The PDK used here is ASAP7 with modified .lib files: the timing, capacitance and power values were changed, while the .lef, .gds and wire RC files are unchanged. All results below are for the modified .lib, and differ from what the original PDK gives.

[config.mk]
export PLATFORM = asap7
export DESIGN_NAME = progmem_loader_flat
export DESIGN_NICKNAME = d
export VERILOG_FILES = /design/src/rtl/progmem_loader_if.sv /design/src/rtl/progmem_loader.sv /design/src/flat_wrapper.sv
export SDC_FILE = /design/constraint.sdc
export NUM_CORES = 1
export LEC_CHECK = 0
export BC_NLDM_LIB_FILES = /design/modified/asap7sc7p5t_AO_RVT_FF_nldm_211120.lib /design/modified/asap7sc7p5t_INVBUF_RVT_FF_nldm_220122.lib /design/modified/asap7sc7p5t_OA_RVT_FF_nldm_211120.lib /design/modified/asap7sc7p5t_SIMPLE_RVT_FF_nldm_211120.lib /design/modified/asap7sc7p5t_SEQ_RVT_FF_nldm_220123.lib
export BUFFER_PORTS_ARGS = -buffer_cell BUFx2_ASAP7_75t_R
export CORE_AREA = 1.5 1.5 16.2 16.4
export CORNER = BC
export CTS_BUF_LIST = BUFx2_ASAP7_75t_R
export DETAILED_ROUTE_END_ITERATION = 12
export DIE_AREA = 0 0 17.7 17.9
export GPL_TIMING_DRIVEN = 0
export PLACE_DENSITY = 0.64
export SYNTH_ARGS = -nofsm -noshare
export SYNTH_HDL_FRONTEND = slang
export SYNTH_SLANG_ARGS = --single-unit
export TNS_END_PERCENT = 50
[constraint.sdc]
# times in ps, capacitances in fF
create_clock -name clk -period 550 [get_ports clk]
set_clock_uncertainty 20 [all_clocks]
set_input_delay 82.5 -clock clk [delete_from_list [all_inputs] [get_ports clk]]
set_output_delay 82.5 -clock clk [all_outputs]
set_load 3 [all_outputs]
[src/rtl/progmem_loader_if.sv]
// Byte-stream, control/status and progmem port-B signals of the program RAM loader.
// The master side (stream source + RAM model) drives doutb; the loader is the slave.
interface progmem_loader_if #(
  parameter int AW = 9,
  parameter int DW = 32
);
  logic          start;
  logic [AW:0]   num_words;
  logic [7:0]    byte_data;
  logic          byte_valid;
  logic          byte_ready;
  logic [AW-1:0] addrb;
  logic [DW-1:0] dinb;
  logic          web;
  logic          enb;
  logic [DW-1:0] doutb;
  logic          busy;
  logic          done;
  logic          error;
  logic [AW-1:0] err_addr;

  modport master (
    output start, num_words, byte_data, byte_valid, doutb,
    input  byte_ready, addrb, dinb, web, enb, busy, done, error, err_addr
  );

  modport slave (
    input  start, num_words, byte_data, byte_valid, doutb,
    output byte_ready, addrb, dinb, web, enb, busy, done, error, err_addr
  );
endinterface

[src/rtl/progmem_loader.sv]
// Packs a little-endian byte stream into 32-bit words, writes them to progmem port B
// from address 0 upward, reads each word back and records the first verify mismatch.
module progmem_loader #(
  parameter int AW = 9,
  parameter int DW = 32
) (
  input  logic             clk,
  input  logic             rstn,
  progmem_loader_if.slave  bus
);

  typedef enum logic [2:0] {
    S_IDLE, S_COLLECT, S_WRITE, S_READ, S_CHECK, S_DONE
  } state_t;

  localparam logic [AW:0] NW_MAX = {1'b1, {AW{1'b0}}};

  state_t        state_q, state_d;
  logic [AW-1:0] addr_q, addr_d;
  logic [1:0]    byte_cnt_q, byte_cnt_d;
  logic [DW-1:0] word_q, word_d;
  logic [DW-1:0] dinb_q, dinb_d;
  logic [AW:0]   nwords_q, nwords_d;
  logic          error_q, error_d;
  logic [AW-1:0] err_addr_q, err_addr_d;

  always_ff @(posedge clk or negedge rstn) begin
    if (!rstn) begin
      state_q    <= S_IDLE;
      addr_q     <= '0;
      byte_cnt_q <= '0;
      word_q     <= '0;
      dinb_q     <= '0;
      nwords_q   <= '0;
      error_q    <= 1'b0;
      err_addr_q <= '0;
    end else begin
      state_q    <= state_d;
      addr_q     <= addr_d;
      byte_cnt_q <= byte_cnt_d;
      word_q     <= word_d;
      dinb_q     <= dinb_d;
      nwords_q   <= nwords_d;
      error_q    <= error_d;
      err_addr_q <= err_addr_d;
    end
  end

  always_comb begin
    state_d        = state_q;
    addr_d         = addr_q;
    byte_cnt_d     = byte_cnt_q;
    word_d         = word_q;
    dinb_d         = dinb_q;
    nwords_d       = nwords_q;
    error_d        = error_q;
    err_addr_d     = err_addr_q;
    bus.byte_ready = 1'b0;
    bus.web        = 1'b0;
    bus.enb        = 1'b0;

    case (state_q)
      S_IDLE: begin
        if (bus.start) begin
          error_d    = 1'b0;
          err_addr_d = '0;
          if (bus.num_words != '0) begin
            nwords_d   = (bus.num_words > NW_MAX) ? NW_MAX : bus.num_words;
            addr_d     = '0;
            byte_cnt_d = '0;
            state_d    = S_COLLECT;
          end else begin
            state_d = S_DONE;
          end
        end
      end
      S_COLLECT: begin
        bus.byte_ready = 1'b1;
        if (bus.byte_valid) begin
          word_d[8*byte_cnt_q +: 8] = bus.byte_data;
          byte_cnt_d = byte_cnt_q + 2'd1;
          // Last byte goes straight into the write register so web follows next cycle.
          if (byte_cnt_q == 2'd3) begin
            dinb_d  = {bus.byte_data, word_q[DW-9:0]};
            state_d = S_WRITE;
          end
        end
      end
      S_WRITE: begin
        bus.enb = 1'b1;
        bus.web = 1'b1;
        state_d = S_READ;
      end
      S_READ: begin
        bus.enb = 1'b1;
        state_d = S_CHECK;
      end
      S_CHECK: begin
        if (bus.doutb != dinb_q) begin
          error_d = 1'b1;
          if (!error_q) err_addr_d = addr_q;
        end
        if ({1'b0, addr_q} == nwords_q - (AW+1)'(1)) begin
          state_d = S_DONE;
        end else begin
          addr_d     = addr_q + AW'(1);
          byte_cnt_d = '0;
          state_d    = S_COLLECT;
        end
      end
      S_DONE:  state_d = S_IDLE;
      default: state_d = S_IDLE;
    endcase
  end

  assign bus.addrb    = addr_q;
  assign bus.dinb     = dinb_q;
  assign bus.busy     = (state_q != S_IDLE);
  assign bus.done     = (state_q == S_DONE);
  assign bus.error    = error_q;
  assign bus.err_addr = err_addr_q;

endmodule

[src/flat_wrapper.sv]
// flat-port wrapper written by rule: the top's interface ports become plain ports
module progmem_loader_flat 
#(
  parameter int AW = 9,
  parameter int DW = 32
)
  (clk, rstn, bus_start, bus_num_words, bus_byte_data, bus_byte_valid, bus_doutb, bus_byte_ready, bus_addrb, bus_dinb, bus_web, bus_enb, bus_busy, bus_done, bus_error, bus_err_addr);
  progmem_loader_if #(.AW(AW), .DW(DW)) bus_i ();
  input  logic clk;
  input  logic rstn;
  input wire logic [$bits(bus_i.start)-1:0] bus_start;
  input wire logic [$bits(bus_i.num_words)-1:0] bus_num_words;
  input wire logic [$bits(bus_i.byte_data)-1:0] bus_byte_data;
  input wire logic [$bits(bus_i.byte_valid)-1:0] bus_byte_valid;
  input wire logic [$bits(bus_i.doutb)-1:0] bus_doutb;
  output wire logic [$bits(bus_i.byte_ready)-1:0] bus_byte_ready;
  output wire logic [$bits(bus_i.addrb)-1:0] bus_addrb;
  output wire logic [$bits(bus_i.dinb)-1:0] bus_dinb;
  output wire logic [$bits(bus_i.web)-1:0] bus_web;
  output wire logic [$bits(bus_i.enb)-1:0] bus_enb;
  output wire logic [$bits(bus_i.busy)-1:0] bus_busy;
  output wire logic [$bits(bus_i.done)-1:0] bus_done;
  output wire logic [$bits(bus_i.error)-1:0] bus_error;
  output wire logic [$bits(bus_i.err_addr)-1:0] bus_err_addr;
  assign bus_i.start = bus_start;
  assign bus_i.num_words = bus_num_words;
  assign bus_i.byte_data = bus_byte_data;
  assign bus_i.byte_valid = bus_byte_valid;
  assign bus_i.doutb = bus_doutb;
  assign bus_byte_ready = bus_i.byte_ready;
  assign bus_addrb = bus_i.addrb;
  assign bus_dinb = bus_i.dinb;
  assign bus_web = bus_i.web;
  assign bus_enb = bus_i.enb;
  assign bus_busy = bus_i.busy;
  assign bus_done = bus_i.done;
  assign bus_error = bus_i.error;
  assign bus_err_addr = bus_i.err_addr;
  progmem_loader #(.AW(AW), .DW(DW)) u_core (.clk(clk), .rstn(rstn), .bus(bus_i));
endmodule
[asap7_excerpts/config.mk]
# From asap7/config.mk (excerpt)
# A value set with ?= is a default, which the design's own settings replace.
export DONT_USE_CELLS          = *x1p*_ASAP7* *xp*_ASAP7*
export DONT_USE_CELLS          += SDF* ICG*
export IO_PLACER_H             ?= M4
export IO_PLACER_V             ?= M5
export PLACE_DENSITY ?= 0.60
export MIN_ROUTING_LAYER       ?= M2
export MIN_CLK_ROUTING_LAYER   ?= M4
export MAX_ROUTING_LAYER       ?= M7
[asap7_excerpts/tech.lef]
# From asap7/lef/asap7_tech_1x_201209.lef (excerpt)
LAYER M1
  TYPE ROUTING ;
  DIRECTION VERTICAL ;
  PITCH 0.036 ;
  WIDTH 0.018 ;
END M1
LAYER M2
  TYPE ROUTING ;
  DIRECTION HORIZONTAL ;
  WIDTH 0.018 ;
  PITCH 0.045 0.036 ;
END M2
LAYER M3
  TYPE ROUTING ;
  DIRECTION VERTICAL ;
  PITCH 0.036 ;
  WIDTH 0.018 ;
END M3
LAYER M4
  TYPE ROUTING ;
  DIRECTION HORIZONTAL ;
  PITCH 0.048 ;
  WIDTH 0.024 ;
END M4
LAYER M5
  TYPE ROUTING ;
  DIRECTION VERTICAL ;
  PITCH 0.048 ;
  WIDTH 0.024 ;
END M5
LAYER M6
  TYPE ROUTING ;
  DIRECTION HORIZONTAL ;
  PITCH 0.064 ;
  WIDTH 0.032 ;
END M6
LAYER M7
  TYPE ROUTING ;
  DIRECTION VERTICAL ;
  PITCH 0.064 ;
  WIDTH 0.032 ;
  TYPE ROUTING ;
  DIRECTION VERTICAL ;
END M7
# From asap7/lef/asap7sc7p5t_28_R_1x_220121a.lef (excerpt)
SITE asap7sc7p5t
  CLASS CORE ;
  SIZE 0.054 BY 0.270 ;
END asap7sc7p5t
[asap7_excerpts/setRC.tcl]
# From asap7/setRC.tcl (excerpt)
# Resistance in kohm and capacitance in fF, per um of wire. Final timing uses extracted values instead.
set_layer_rc -layer M2 -resistance 4.62311E-02 -capacitance 1.84542E-01
set_layer_rc -layer M3 -resistance 3.63251E-02 -capacitance 1.53955E-01
set_layer_rc -layer M4 -resistance 2.03083E-02 -capacitance 1.89434E-01
set_layer_rc -layer M5 -resistance 1.93005E-02 -capacitance 1.71593E-01
set_layer_rc -layer M6 -resistance 1.18619E-02 -capacitance 1.76146E-01
set_layer_rc -layer M7 -resistance 1.25311E-02 -capacitance 1.47030E-01
set_wire_rc -signal -resistance 3.23151E-02 -capacitance 1.73323E-01
set_wire_rc -clock -resistance 5.13971E-02 -capacitance 1.44549E-01
[asap7_excerpts/modified/cells.lib]
/* modified .lib (not the original values) */
/* An excerpt, not the whole library; the values are the modified ones that the flow read. Cells:
   for some kinds of gate, the type with the most instances after synthesis. Some cells of the worst
   setup path after layout are included. Some of that path's arcs have their delay table, with only
   the index points near the path's slews and loads. Where several tables fit an arc's edges, the
   slowest sets its delay; tables that set no delay on this path are left out. Further tables are
   examples, with their first few index points only. All files have the units and conditions of the
   first. Other cells, attributes and tables are omitted. */
/* /design/modified/asap7sc7p5t_AO_RVT_FF_nldm_211120.lib (modified) */
library (asap7sc7p5t_AO_RVT_FF_nldm_211120) {
  delay_model : table_lookup;
  capacitive_load_unit (1,ff);
  leakage_power_unit : "1pW";
  time_unit : "1ps";
  voltage_unit : "1V";
  input_threshold_pct_fall : 50;
  input_threshold_pct_rise : 50;
  nom_voltage : 0.77;
  output_threshold_pct_fall : 50;
  output_threshold_pct_rise : 50;
  slew_lower_threshold_pct_fall : 10;
  slew_lower_threshold_pct_rise : 10;
  slew_upper_threshold_pct_fall : 90;
  slew_upper_threshold_pct_rise : 90;
  lu_table_template (delay_template_7x7_x1) {
    variable_1 : input_net_transition;
    variable_2 : total_output_net_capacitance;
  }
  power_lut_template (power_template_7x7_x1) {
    variable_1 : input_transition_time;
    variable_2 : total_output_net_capacitance;
  }
  cell (AO21x1_ASAP7_75t_R) {
    area : 0.08748;
    leakage_power () {
      value : 34.4463;
    }
    pin (Y) {
      direction : output;
      function : "(A1 * A2) + (B)";
      max_capacitance : 46.08;
      timing () {
        related_pin : "A1";
        timing_sense : positive_unate;
        timing_type : combinational;
        cell_rise (delay_template_7x7_x1) {
          index_1 ("5, 10");
          index_2 ("0.72, 1.44");
          values ( \
            "11.5672, 13.7011", \
            "12.3908, 14.5282" \
          );
        }
      }
      internal_power () {
        related_pin : "B";
        when : "(!A1 * !A2)";
        rise_power (power_template_7x7_x1) {
          index_1 ("5, 10");
          index_2 ("0.72, 1.44, 2.88");
          values ( \
            "0.120826, 0.12651, 0.13144", \
            "0.115025, 0.119702, 0.124804" \
          );
        }
      }
    }
    pin (A1) {
      direction : input;
      capacitance : 0.527007;
    }
    pin (A2) {
      direction : input;
      capacitance : 0.539047;
    }
    pin (B) {
      direction : input;
      capacitance : 0.539294;
    }
  }
}
/* /design/modified/asap7sc7p5t_INVBUF_RVT_FF_nldm_220122.lib (modified) */
library (asap7sc7p5t_INVBUF_RVT_FF_nldm_211120) {
  lu_table_template (delay_template_7x7_x1) {
    variable_1 : input_net_transition;
    variable_2 : total_output_net_capacitance;
  }
  cell (BUFx2_ASAP7_75t_R) {
    area : 0.0729;
    leakage_power () {
      value : 70.4527;
    }
    pin (Y) {
      direction : output;
      function : "A";
      max_capacitance : 92.16;
      timing () {
        related_pin : "A";
        timing_sense : positive_unate;
        timing_type : combinational;
        cell_rise (delay_template_7x7_x1) {
          index_1 ("5, 10, 20");
          index_2 ("1.44, 2.88");
          values ( \
            "6.67316, 7.87582", \
            "7.475, 8.67459", \
            "8.896, 10.0881" \
          );
        }
      }
    }
    pin (A) {
      direction : input;
      capacitance : 0.507797;
    }
  }
  cell (BUFx3_ASAP7_75t_R) {
    area : 0.08748;
    pin (Y) {
      direction : output;
      function : "A";
      max_capacitance : 92.16;
      timing () {
        related_pin : "A";
        timing_sense : positive_unate;
        timing_type : combinational;
        cell_fall (delay_template_7x7_x1) {
          index_1 ("5, 10");
          index_2 ("11.52, 23.04");
          values ( \
            "11.0759, 15.7955", \
            "11.9132, 16.6399" \
          );
        }
      }
    }
    pin (A) {
      direction : input;
      capacitance : 0.610291;
    }
  }
  cell (INVx1_ASAP7_75t_R) {
    area : 0.04374;
    leakage_power () {
      value : 24.7883;
    }
    pin (Y) {
      direction : output;
      function : "!A";
      max_capacitance : 46.08;
      timing () {
        related_pin : "A";
        timing_sense : negative_unate;
        timing_type : combinational;
        cell_rise (delay_template_7x7_x1) {
          index_1 ("5, 10, 20");
          index_2 ("0.72, 1.44");
          values ( \
            "4.22141, 5.82654", \
            "5.42272, 7.19338", \
            "7.1228, 9.47477" \
          );
        }
      }
    }
    pin (A) {
      direction : input;
      capacitance : 0.793111;
    }
  }
}
/* /design/modified/asap7sc7p5t_OA_RVT_FF_nldm_211120.lib (modified) */
library (asap7sc7p5t_OA_RVT_FF_nldm_211120) {
  lu_table_template (delay_template_7x7_x1) {
    variable_1 : input_net_transition;
    variable_2 : total_output_net_capacitance;
  }
  cell (OA21x2_ASAP7_75t_R) {
    area : 0.10206;
    leakage_power () {
      value : 71.0358;
    }
    pin (Y) {
      direction : output;
      function : "(A1 * B) + (A2 * B)";
      max_capacitance : 92.16;
    }
    pin (A1) {
      direction : input;
      capacitance : 0.735845;
    }
    pin (A2) {
      direction : input;
      capacitance : 0.771703;
    }
    pin (B) {
      direction : input;
      capacitance : 0.757222;
    }
  }
  cell (OA22x2_ASAP7_75t_R) {
    area : 0.1458;
    pin (Y) {
      direction : output;
      function : "(A1 * B1) + (A1 * B2) + (A2 * B1) + (A2 * B2)";
      max_capacitance : 92.16;
      timing () {
        related_pin : "B2";
        timing_sense : positive_unate;
        timing_type : combinational;
        when : "(A1 * A2 * !B1)";
        cell_fall (delay_template_7x7_x1) {
          index_1 ("10, 20");
          index_2 ("1.44, 2.88, 5.76");
          values ( \
            "14.3629, 16.1475, 19.0995", \
            "16.6191, 18.3934, 21.316" \
          );
        }
      }
    }
    pin (A1) {
      direction : input;
      capacitance : 0.726869;
    }
    pin (A2) {
      direction : input;
      capacitance : 0.773013;
    }
    pin (B1) {
      direction : input;
      capacitance : 0.670212;
    }
    pin (B2) {
      direction : input;
      capacitance : 0.735665;
    }
  }
  cell (OAI22x1_ASAP7_75t_R) {
    area : 0.1458;
    pin (Y) {
      direction : output;
      function : "(!A1 * !A2) + (!B1 * !B2)";
      max_capacitance : 46.08;
      timing () {
        related_pin : "A2";
        timing_sense : negative_unate;
        timing_type : combinational;
        when : "(!A1 * B1 * !B2)";
        cell_rise (delay_template_7x7_x1) {
          index_1 ("10, 20, 40");
          index_2 ("0.72, 1.44");
          values ( \
            "6.29792, 7.69725", \
            "7.88114, 9.6817", \
            "10.1196, 12.4551" \
          );
        }
      }
    }
    pin (A1) {
      direction : input;
      capacitance : 1.42519;
    }
    pin (A2) {
      direction : input;
      capacitance : 1.58888;
    }
    pin (B1) {
      direction : input;
      capacitance : 1.31422;
    }
    pin (B2) {
      direction : input;
      capacitance : 1.48662;
    }
  }
}
/* /design/modified/asap7sc7p5t_SIMPLE_RVT_FF_nldm_211120.lib (modified) */
library (asap7sc7p5t_SIMPLE_RVT_FF_nldm_250407) {
  lu_table_template (delay_template_7x7) {
    variable_1 : input_net_transition;
    variable_2 : total_output_net_capacitance;
  }
  power_lut_template (power_template_7x7) {
    variable_1 : input_transition_time;
    variable_2 : total_output_net_capacitance;
  }
  cell (AND2x2_ASAP7_75t_R) {
    area : 0.08748;
    pin (Y) {
      direction : output;
      function : "(A * B)";
      max_capacitance : 92.16;
      timing () {
        related_pin : "B";
        timing_sense : positive_unate;
        timing_type : combinational;
        cell_fall (delay_template_7x7) {
          index_1 ("10, 20, 40");
          index_2 ("5.76, 11.52, 23.04");
          values ( \
            "16.0127, 21.1748, 31.1557", \
            "18.3804, 23.5362, 33.52", \
            "22.1159, 27.3297, 37.3152" \
          );
        }
      }
    }
    pin (A) {
      direction : input;
      capacitance : 0.576838;
    }
    pin (B) {
      direction : input;
      capacitance : 0.588551;
    }
  }
  cell (AND3x1_ASAP7_75t_R) {
    area : 0.08748;
    cell_leakage_power : 38.0446;
    leakage_power () {
      value : 38.0446;
    }
    pin (Y) {
      direction : output;
      function : "(A * B * C)";
      max_capacitance : 46.08;
    }
    pin (A) {
      direction : input;
      capacitance : 0.666388;
    }
    pin (B) {
      direction : input;
      capacitance : 0.624696;
    }
    pin (C) {
      direction : input;
      capacitance : 0.658325;
    }
  }
  cell (NAND2x1_ASAP7_75t_R) {
    area : 0.08748;
    cell_leakage_power : 54.0369;
    leakage_power () {
      value : 54.0369;
    }
    pin (Y) {
      direction : output;
      function : "(!A) + (!B)";
      max_capacitance : 46.08;
      timing () {
        related_pin : "A";
        timing_sense : negative_unate;
        timing_type : combinational;
        cell_rise (delay_template_7x7) {
          index_1 ("5, 10");
          index_2 ("0.72, 1.44");
          values ( \
            "5.50601, 6.92761", \
            "6.66973, 8.09982" \
          );
        }
      }
    }
    pin (A) {
      direction : input;
      capacitance : 1.24083;
    }
    pin (B) {
      direction : input;
      capacitance : 1.24263;
    }
  }
  cell (NOR2x1_ASAP7_75t_R) {
    area : 0.08748;
    cell_leakage_power : 17.4317;
    leakage_power () {
      value : 17.4317;
    }
    pin (Y) {
      direction : output;
      function : "(!A * !B)";
      max_capacitance : 46.08;
      timing () {
        related_pin : "A";
        timing_sense : negative_unate;
        timing_type : combinational;
        cell_rise (delay_template_7x7) {
          index_1 ("5, 10");
          index_2 ("0.72, 1.44");
          values ( \
            "4.59917, 5.87965", \
            "5.42528, 6.74663" \
          );
        }
      }
    }
    pin (A) {
      direction : input;
      capacitance : 1.01318;
    }
    pin (B) {
      direction : input;
      capacitance : 1.0269;
    }
  }
  cell (OR4x1_ASAP7_75t_R) {
    area : 0.10206;
    cell_leakage_power : 35.5109;
    leakage_power () {
      value : 35.5109;
    }
    pin (Y) {
      direction : output;
      function : "(A) + (B) + (C) + (D)";
      max_capacitance : 46.08;
      timing () {
        related_pin : "D";
        timing_sense : positive_unate;
        timing_type : combinational;
        cell_fall (delay_template_7x7) {
          index_1 ("5, 10, 20");
          index_2 ("0.72, 1.44");
          values ( \
            "19.6176, 21.8334", \
            "20.2297, 22.444", \
            "21.3895, 23.6098" \
          );
        }
      }
    }
    pin (A) {
      direction : input;
      capacitance : 0.722623;
    }
    pin (B) {
      direction : input;
      capacitance : 0.67501;
    }
    pin (C) {
      direction : input;
      capacitance : 0.673567;
    }
    pin (D) {
      direction : input;
      capacitance : 0.693487;
    }
  }
  cell (TIEHIx1_ASAP7_75t_R) {
    area : 0.04374;
    cell_leakage_power : 0.33729;
    leakage_power () {
      value : 0.33729;
    }
    pin (H) {
      direction : output;
      function : "1";
    }
  }
  cell (XNOR2x2_ASAP7_75t_R) {
    area : 0.16038;
    cell_leakage_power : 81.8135;
    leakage_power () {
      value : 81.8135;
    }
    pin (Y) {
      direction : output;
      function : "(A * B) + (!A * !B)";
      max_capacitance : 92.16;
      timing () {
        related_pin : "B";
        timing_sense : negative_unate;
        timing_type : combinational;
        when : "!A";
        cell_fall (delay_template_7x7) {
          index_1 ("5, 10");
          index_2 ("1.44, 2.88");
          values ( \
            "21.3672, 23.6246", \
            "22.4113, 24.6642" \
          );
        }
      }
      internal_power () {
        related_pin : "B";
        rise_power (power_template_7x7) {
          index_1 ("5, 10");
          index_2 ("1.44, 2.88, 5.76");
          values ( \
            "0.999383, 1.01515, 1.02854", \
            "0.989836, 1.00466, 1.01887" \
          );
        }
      }
    }
    pin (A) {
      direction : input;
      capacitance : 1.02813;
    }
    pin (B) {
      direction : input;
      capacitance : 0.963623;
    }
  }
}
/* /design/modified/asap7sc7p5t_SEQ_RVT_FF_nldm_220123.lib (modified) */
library (asap7sc7p5t_SEQ_RVT_FF_nldm_220123) {
  lu_table_template (delay_template_7x7) {
    variable_1 : input_net_transition;
    variable_2 : total_output_net_capacitance;
  }
  power_lut_template (passive_power_template_7x1) {
    variable_1 : input_transition_time;
  }
  cell (DFFASRHQNx1_ASAP7_75t_R) {
    area : 0.37908;
    leakage_power () {
      value : 123.936;
    }
    pin (QN) {
      direction : output;
      function : "IQN";
      max_capacitance : 46.08;
      timing () {
        related_pin : "CLK";
        timing_sense : non_unate;
        timing_type : rising_edge;
        cell_rise (delay_template_7x7) {
          index_1 ("5, 10");
          index_2 ("0.72, 1.44");
          values ( \
            "35.4661, 38.8568", \
            "36.9206, 40.321" \
          );
        }
      }
    }
    pin (CLK) {
      direction : input;
      capacitance : 0.447805;
      internal_power () {
        when : "(!D * !RESETN * !SETN * !QN)";
        rise_power (passive_power_template_7x1) {
          index_1 ("5, 10, 20");
          values ( \
            "0.35457, 0.34944, 0.34447" \
          );
        }
      }
    }
    pin (D) {
      direction : input;
      capacitance : 0.554852;
    }
    pin (RESETN) {
      direction : input;
      capacitance : 0.714589;
    }
    pin (SETN) {
      direction : input;
      capacitance : 1.03637;
    }
    ff (IQN,IQNN) {
      clear : "!SETN";
      clocked_on : "CLK";
      next_state : "!D";
      preset : "!RESETN";
    }
  }
}
Results with the modified .lib:
# Word level (Yosys, flattened, before mapping)
# Index checks and enable logic that the tools add are counted.
# op_classes
bitwise_logic	0
n_reduce_logical	14
eq_ne	15
n_mux	27
n_shift	2
n_mul	0
div	0
magnitude_cmp	1
add_sub_neg	4
# ops
operator	n
$mux 9	6
$pmux 9 s2	2
$neg 5->34	1
$shift 8x34->32 const A	1
$shiftx 8x34->32	1
$bwmux 32	1
$ne 32x32->1	1
$mux 3	5
$pmux 3 s5	1
$reduce_and 3->1	4
$eq 9x10->1	1
$gt 10x10->1 const B	1
$mux 10	1
$reduce_bool 10->1	1
$sub 10x1->10 const B	1
$add 9x1->9 const B	1
$mux 2	4
$ne 2x2->1 const B	4
$reduce_and 4->1	2
$eq 3x2->1 const B	2
$eq 3x3->1 const B	2
$ne 2x1->1 const B	3
$pmux 2 s3	1
$reduce_bool 3->1	2
other kinds (10)	14
# word_totals
output_inout_bits	56
latch_bits	0
in_bits	54
mem_count	0
mem_bits_rw	0
wordCells	71
rom_bits	0
regBits	98

# Depth between registers and ports, before layout
# depth
word_depth	4
depth_mapped	10
mapped_depth_nobuf	7

# Least setup slack after synthesis
# Ideal clock, no wire load.
# synth_path
path_type	input-to-reg
start	input port bus_doutb[21]
end	register u_core.err_addr_q[0], in the netlist u_core.bus.err_addr[0]
n_path_buf	1
arrival_ps	207.3
setup_slack_ps	308.3
required_ps	515.6
setup_ps	14.4
path_stages	8
cell_sequence	XNOR2x2 -> OR4x1 -> OR5x1 -> OR4x1 -> AND2x2 -> OA22x2 -> BUFx3 -> OAI22x1
# synth_between
elab_chain_cells	3
# synth_lines
item	line	text
from (decl)	flat_wrapper.sv:15	input wire logic [$bits(bus_i.doutb)-1:0] bus_doutb;
$ne 32x32->1	progmem_loader.sv:99	if (bus.doutb != dinb_q) begin
$ne 2x1->1 (no line)	-	
$reduce_and 4->1 (no line)	-	
to (signal assigned)	progmem_loader.sv:45	err_addr_q <= err_addr_d;
to (decl)	progmem_loader.sv:25	logic [AW-1:0] err_addr_q, err_addr_d;
# No other way between the ends.
# A chain may end at the register's enable or synchronous reset.

# Final worst setup path
# layout_path
start	input port bus_doutb[21]
end	register u_core.err_addr_q[5], in the netlist u_core.bus.err_addr[5]
# Same word-level chain as after synthesis.

# Use of the excerpt's cells after synthesis
# synth_cell_usage
cell	n	total_area_um2
DFFASRHQNx1	90	34.117
INVx1	77	3.368
AO21x1	49	4.287
XNOR2x2	32	5.132
NOR2x1	31	2.712
OA21x2	30	3.062
AND3x1	30	2.624
NAND2x1	30	2.624
BUFx2	23	1.677
OAI22x1	16	2.333
OR4x1	11	1.123
AND2x2	6	0.525
BUFx3	3	0.262
OA22x2	1	0.146
TIEHIx1	1	0.044
other types (23)	65	8.004
total	495	72.040

# Cell delays on the worst setup path of the routed design
# Loads are pin plus wire capacitance. Wire resistance can move a delay away from a plain table lookup.
# layout_path_start
path_type	input-to-reg
input_arrival_ps	82.5
# layout_arcs
cell	arc	edge_in_out	input_wire_delay_ps	input_slew_ps	fanout	output_load_fF	cell_delay_ps
BUFx2	A->Y	rise->rise	0.0	0.1	1	1.01	5.5
XNOR2x2	B->Y	rise->fall	0.1	3.3	1	0.77	19.9
OR4x1	D->Y	fall->fall	0.1	6.0	1	0.89	20.2
OR5x1	A->Y	fall->fall	0.1	8.2	1	1.68	22.6
OR4x1	D->Y	fall->fall	0.4	13.1	1	1.42	22.6
AND2x2	B->Y	fall->fall	0.3	10.6	5	6.37	16.4
OA22x2	B2->Y	fall->fall	0.4	15.0	1	0.71	14.6
BUFx3	A->Y	fall->fall	0.0	5.2	8	14.54	9.3
OAI22x1	A2->Y	fall->rise	5.4	22.6	1	0.77	8.3
# layout_capture
arrival_ps	228.8
required_ps	540.6
setup_slack_ps	311.8

Results with the modified .lib:
==> load_flow_metrics.sql <==
INSERT INTO impl_metrics (metric_group, metric, value, unit) VALUES
('logic_synthesis', 'post-synth-top-count-cell', 'DFFASRHQNx1_ASAP7_75t_R', ''),
('power_and_ir_drop', 'seq_power_share', '40.4', '%'),
('critical_path', 'cp_slowest_stage_delay', '23', 'ps'),
('sta', 'timing.final.crit_share', '43.3', '%'),
('power_and_ir_drop', 'ir_drop', '3.32', 'mV'),
('critical_path', 'cp_cell_sequence', 'BUFx2, XNOR2x2, OR4x1, OR5x1, OR4x1, AND2x2, OA22x2, BUFx3, OAI22x1', ''),
('global_routing', 'vias_in_the_first_global_route', '4611', ''),
('route', 'routed_wirelength', '1610', 'um'),
('clock_tree', 'post_cts_setup_repair_buffer_count', '0', ''),
('sta', 'timing.setup.tns', '0', 'ps'),
('logic_synthesis', 'synth.cells.most_frequent', '90 x DFFASRHQNx1_ASAP7_75t_R, 77 x INVx1_ASAP7_75t_R, 49 x AO21x1_ASAP7_75t_R', ''),
('critical_path', 'worstPathMaxFanout', '8', ''),
('power_and_ir_drop', 'leakage_power', '27.2', 'nW'),
('flow_run', 'cap_viol_max_count', '0', ''),
('clock_tree', 'clk_pin_slew', '16', 'ps'),
('sta', 'rsz0062_at_grt', 'no', ''),
('logic_synthesis', 'most_used_dff_post_synth', 'DFFASRHQNx1_ASAP7_75t_R', ''),
('critical_path', 'r2r_end', 'u_core.bus.err_addr[5]', ''),
('sta', 'setup_violations', '0', ''),
('power_and_ir_drop', 'powerDensity', '13200', 'nW/um^2'),
('floorplanning', 'num_rows', '54', ''),
('power_and_ir_drop', 'intPower', '705', 'uW'),
('finish', 'final_nets', '758', ''),
('logic_synthesis', 'synth.avg_cell_area', '0.146', 'sq um'),
('sta', 'relSlewSlack', '29.8', '%'),
('sta', 'max_clock_freq', '4200', 'MHz'),
('global_routing', 'grt_start_max_net_pins', '91', ''),
('clock_tree', 'number_of_clock_sinks', '90', ''),
('logic_synthesis', 'synthesis.instances', '495', ''),
('logic_synthesis', 'synth.yosys.seq_area_share', '47.4', '%'),
('place', 'cells_after_dpl', '801', ''),
('logic_synthesis', 'synth.cell_area', '72.0', 'sq um'),
('logic_synthesis', 'asyncSetResetFlopFracSynth', '100', '%'),
('finish', 'fill_cells', '1112', ''),
('logic_synthesis', 'synth.distinct_cells', '38', ''),
('place', 'dp_hpwl', '1240', 'um'),
('floorplanning', 'die-height', '17.9', 'um'),
('critical_path', 'r2r_setup_slack', '327', 'ps'),
('route', 'drtPass1Iterations', '4', ''),
('clock_tree', 'cts-root-to-sink-buffers', '2', ''),
('sta', 'finalWorstPathRequiredPeriod', '238', 'ps'),
('logic_synthesis', 'synth-warning-count', '1', ''),
('clock_tree', 'hold_bufs_inserted_after_cts', '0', ''),
('critical_path', 'critical_path.reg2reg.startpoint', 'u_core.bus.dinb[21]', ''),
('clock_tree', 'number_of_buffers_inserted_during_clock_tree_synthesis', '9', ''),
('power_and_ir_drop', 'power.share.combinational', '50.4', '%'),
('power_and_ir_drop', 'power.clock.fraction', '9.2', '%'),
('finish', 'diodes', '0', ''),
('sta', 'worst_hold_slack', '15.8', 'ps'),
('floorplanning', 'starting_density_of_the_core', '33.6', '%'),
('power_and_ir_drop', 'total_switching_power', '461', 'uW'),
('floorplanning', 'core_area', '214', 'sq um'),
('global_routing', 'global_route_wire_length_before_repair', '2510', 'um'),
('clock_tree', 'cts_tree', 'built', ''),
('critical_path', 'timing.critical_path.from_type', 'input pin', ''),
('floorplanning', 'die_area', '317', 'sq um'),
('worst_hold_path', 'min-delay-path-class', 'flip-flop to flip-flop', ''),
('power_and_ir_drop', 'post-layout-total-power', '1.17', 'mW'),
('logic_synthesis', 'synth-seq-cells', '90', ''),
('critical_path', 'path_common_cell', 'OR4x1_ASAP7_75t_R', ''),
('power_and_ir_drop', 'power_switching_share', '39.5', '%'),
('critical_path', 'crit_type', 'input pin to flip-flop', ''),
('route', 'route.vias.total', '5098', ''),
('logic_synthesis', 'yosysTopAreaCell', 'DFFASRHQNx1_ASAP7_75t_R', ''),
('run_status', 'run_status', 'finished, final reports clean', ''),
('critical_path', 'cp.required', '541', 'ps'),
('clock_tree', 'clock_latency', '26', 'ps'),
('logic_synthesis', 'synth_largest_type_area_fraction', '47.4', '%'),
('sta', 'measured_slew_at_the_worst_slew_check_pin', '225', 'ps'),
('clock_tree', 'post_cts_resize_count', '0', ''),
('critical_path', 'worst-r2r-cell-count', '8', '');
cell type report:
class	instances	area, sq um	area share (%)
flip-flops and latches	90	34.1	38.7
multi-input cells	296	31.9	36.2
repair buffers	109	7.95	9.02
tie cells	90	3.94	4.47
inverters	77	3.37	3.82
well taps	108	3.15	3.57
plain buffers	31	2.64	3.00
clock buffers	10	0.729	0.828
clock inverters	5	0.335	0.381
cells in the final DEF (no fill, tap or decap), types with 2 or more instances in the layout:
cell,netlist,routed
BUFx2_ASAP7_75t_R,23,142
DFFASRHQNx1_ASAP7_75t_R,90,90
TIEHIx1_ASAP7_75t_R,1,90
INVx1_ASAP7_75t_R,77,79
AO21x1_ASAP7_75t_R,49,49
XNOR2x2_ASAP7_75t_R,32,32
NOR2x1_ASAP7_75t_R,31,31
AND3x1_ASAP7_75t_R,30,30
NAND2x1_ASAP7_75t_R,30,30
OA21x2_ASAP7_75t_R,30,30
OAI22x1_ASAP7_75t_R,16,16
OR4x1_ASAP7_75t_R,11,11
OR3x1_ASAP7_75t_R,9,9
OR2x2_ASAP7_75t_R,8,8
AND2x2_ASAP7_75t_R,6,6
OA211x2_ASAP7_75t_R,6,6
OR5x1_ASAP7_75t_R,4,4
AOI21x1_ASAP7_75t_R,4,4
BUFx6f_ASAP7_75t_R,4,4
OAI21x1_ASAP7_75t_R,3,3
AND4x1_ASAP7_75t_R,3,3
BUFx3_ASAP7_75t_R,3,3
NAND2x2_ASAP7_75t_R,3,3
AO221x1_ASAP7_75t_R,3,3
XOR2x2_ASAP7_75t_R,3,3
XNOR2x1_ASAP7_75t_R,2,2
AND5x1_ASAP7_75t_R,2,2
AO22x1_ASAP7_75t_R,2,2
INVx4_ASAP7_75t_R,0,2
flip-flops by register name, summed over array words and instances, names as in the netlist:
register / cells
u_core.bus.dinb: 32
u_core.word_q: 24
u_core.nwords_q: 10
u_core.bus.addrb: 9
u_core.bus.err_addr: 9
u_core.state_q: 3
u_core.byte_cnt_q: 2
u_core.bus.error: 1
worst max path at each step:
stage	to	from	slack, ps	cells past startpoint
floorplan	u_core.bus.err_addr[0]	bus_doutb[21]	308	8
finish	u_core.bus.err_addr[5]	bus_doutb[21]	312	9
detailed placement	u_core.bus.err_addr[5]	bus_doutb[21]	287	9
CTS	u_core.bus.err_addr[6]	bus_doutb[21]	314	9
global route	bus_byte_ready	u_core.state_q[0]	309	6
global placement	u_core.bus.err_addr[4]	bus_doutb[21]	288	9
critical path: cells and delay by family:
kind / cells / cell delay [ps]
AND/OR/NAND/NOR: 4 / 82
AO/OA/AOI/OAI: 2 / 23
XOR/XNOR: 1 / 20
buffers and inverters: 2 / 15
kinds of logic after synthesis:
group,after synthesis,share of synthesized area [%]
compound gates,116,17.2
flops,90,47.4
xor+xnor,38,8.52
other cells,1,0.0607
simple gates,142,18.6
buf+inv,108,8.34
per-layer routing:
layer	wire length (um)	track usage, %	up-vias
M1	-	-	1946
M4	148	2.26	56
M6	0	0	0
M5	46	1.75	2
M3	777	12.0	285
M7	0	0	-
M2	634	14.2	2809
power by group through the flow:
stage / combinational [mW] / sequential (mW) / clock (mW)
after floorplan: 0.478 / 0.469 / 0
after global placement: 0.588 / 0.478 / 0
after detailed placement: 0.591 / 0.478 / 0
after CTS: 0.593 / 0.472 / 0.110
after global routing: 0.619 / 0.479 / 0.117
final: 0.587 / 0.471 / 0.108
per-stage QoR:
step	util (%)	instance area (sq um)
global route	41.1	88.1
floorplan	-	75.9
CTS	41.1	88.1
finish	41.1	88.1
detailed placement	40.6	87.0
global placement	40.6	87.0
No activity file was read; power rests on OpenSTA's default activity.
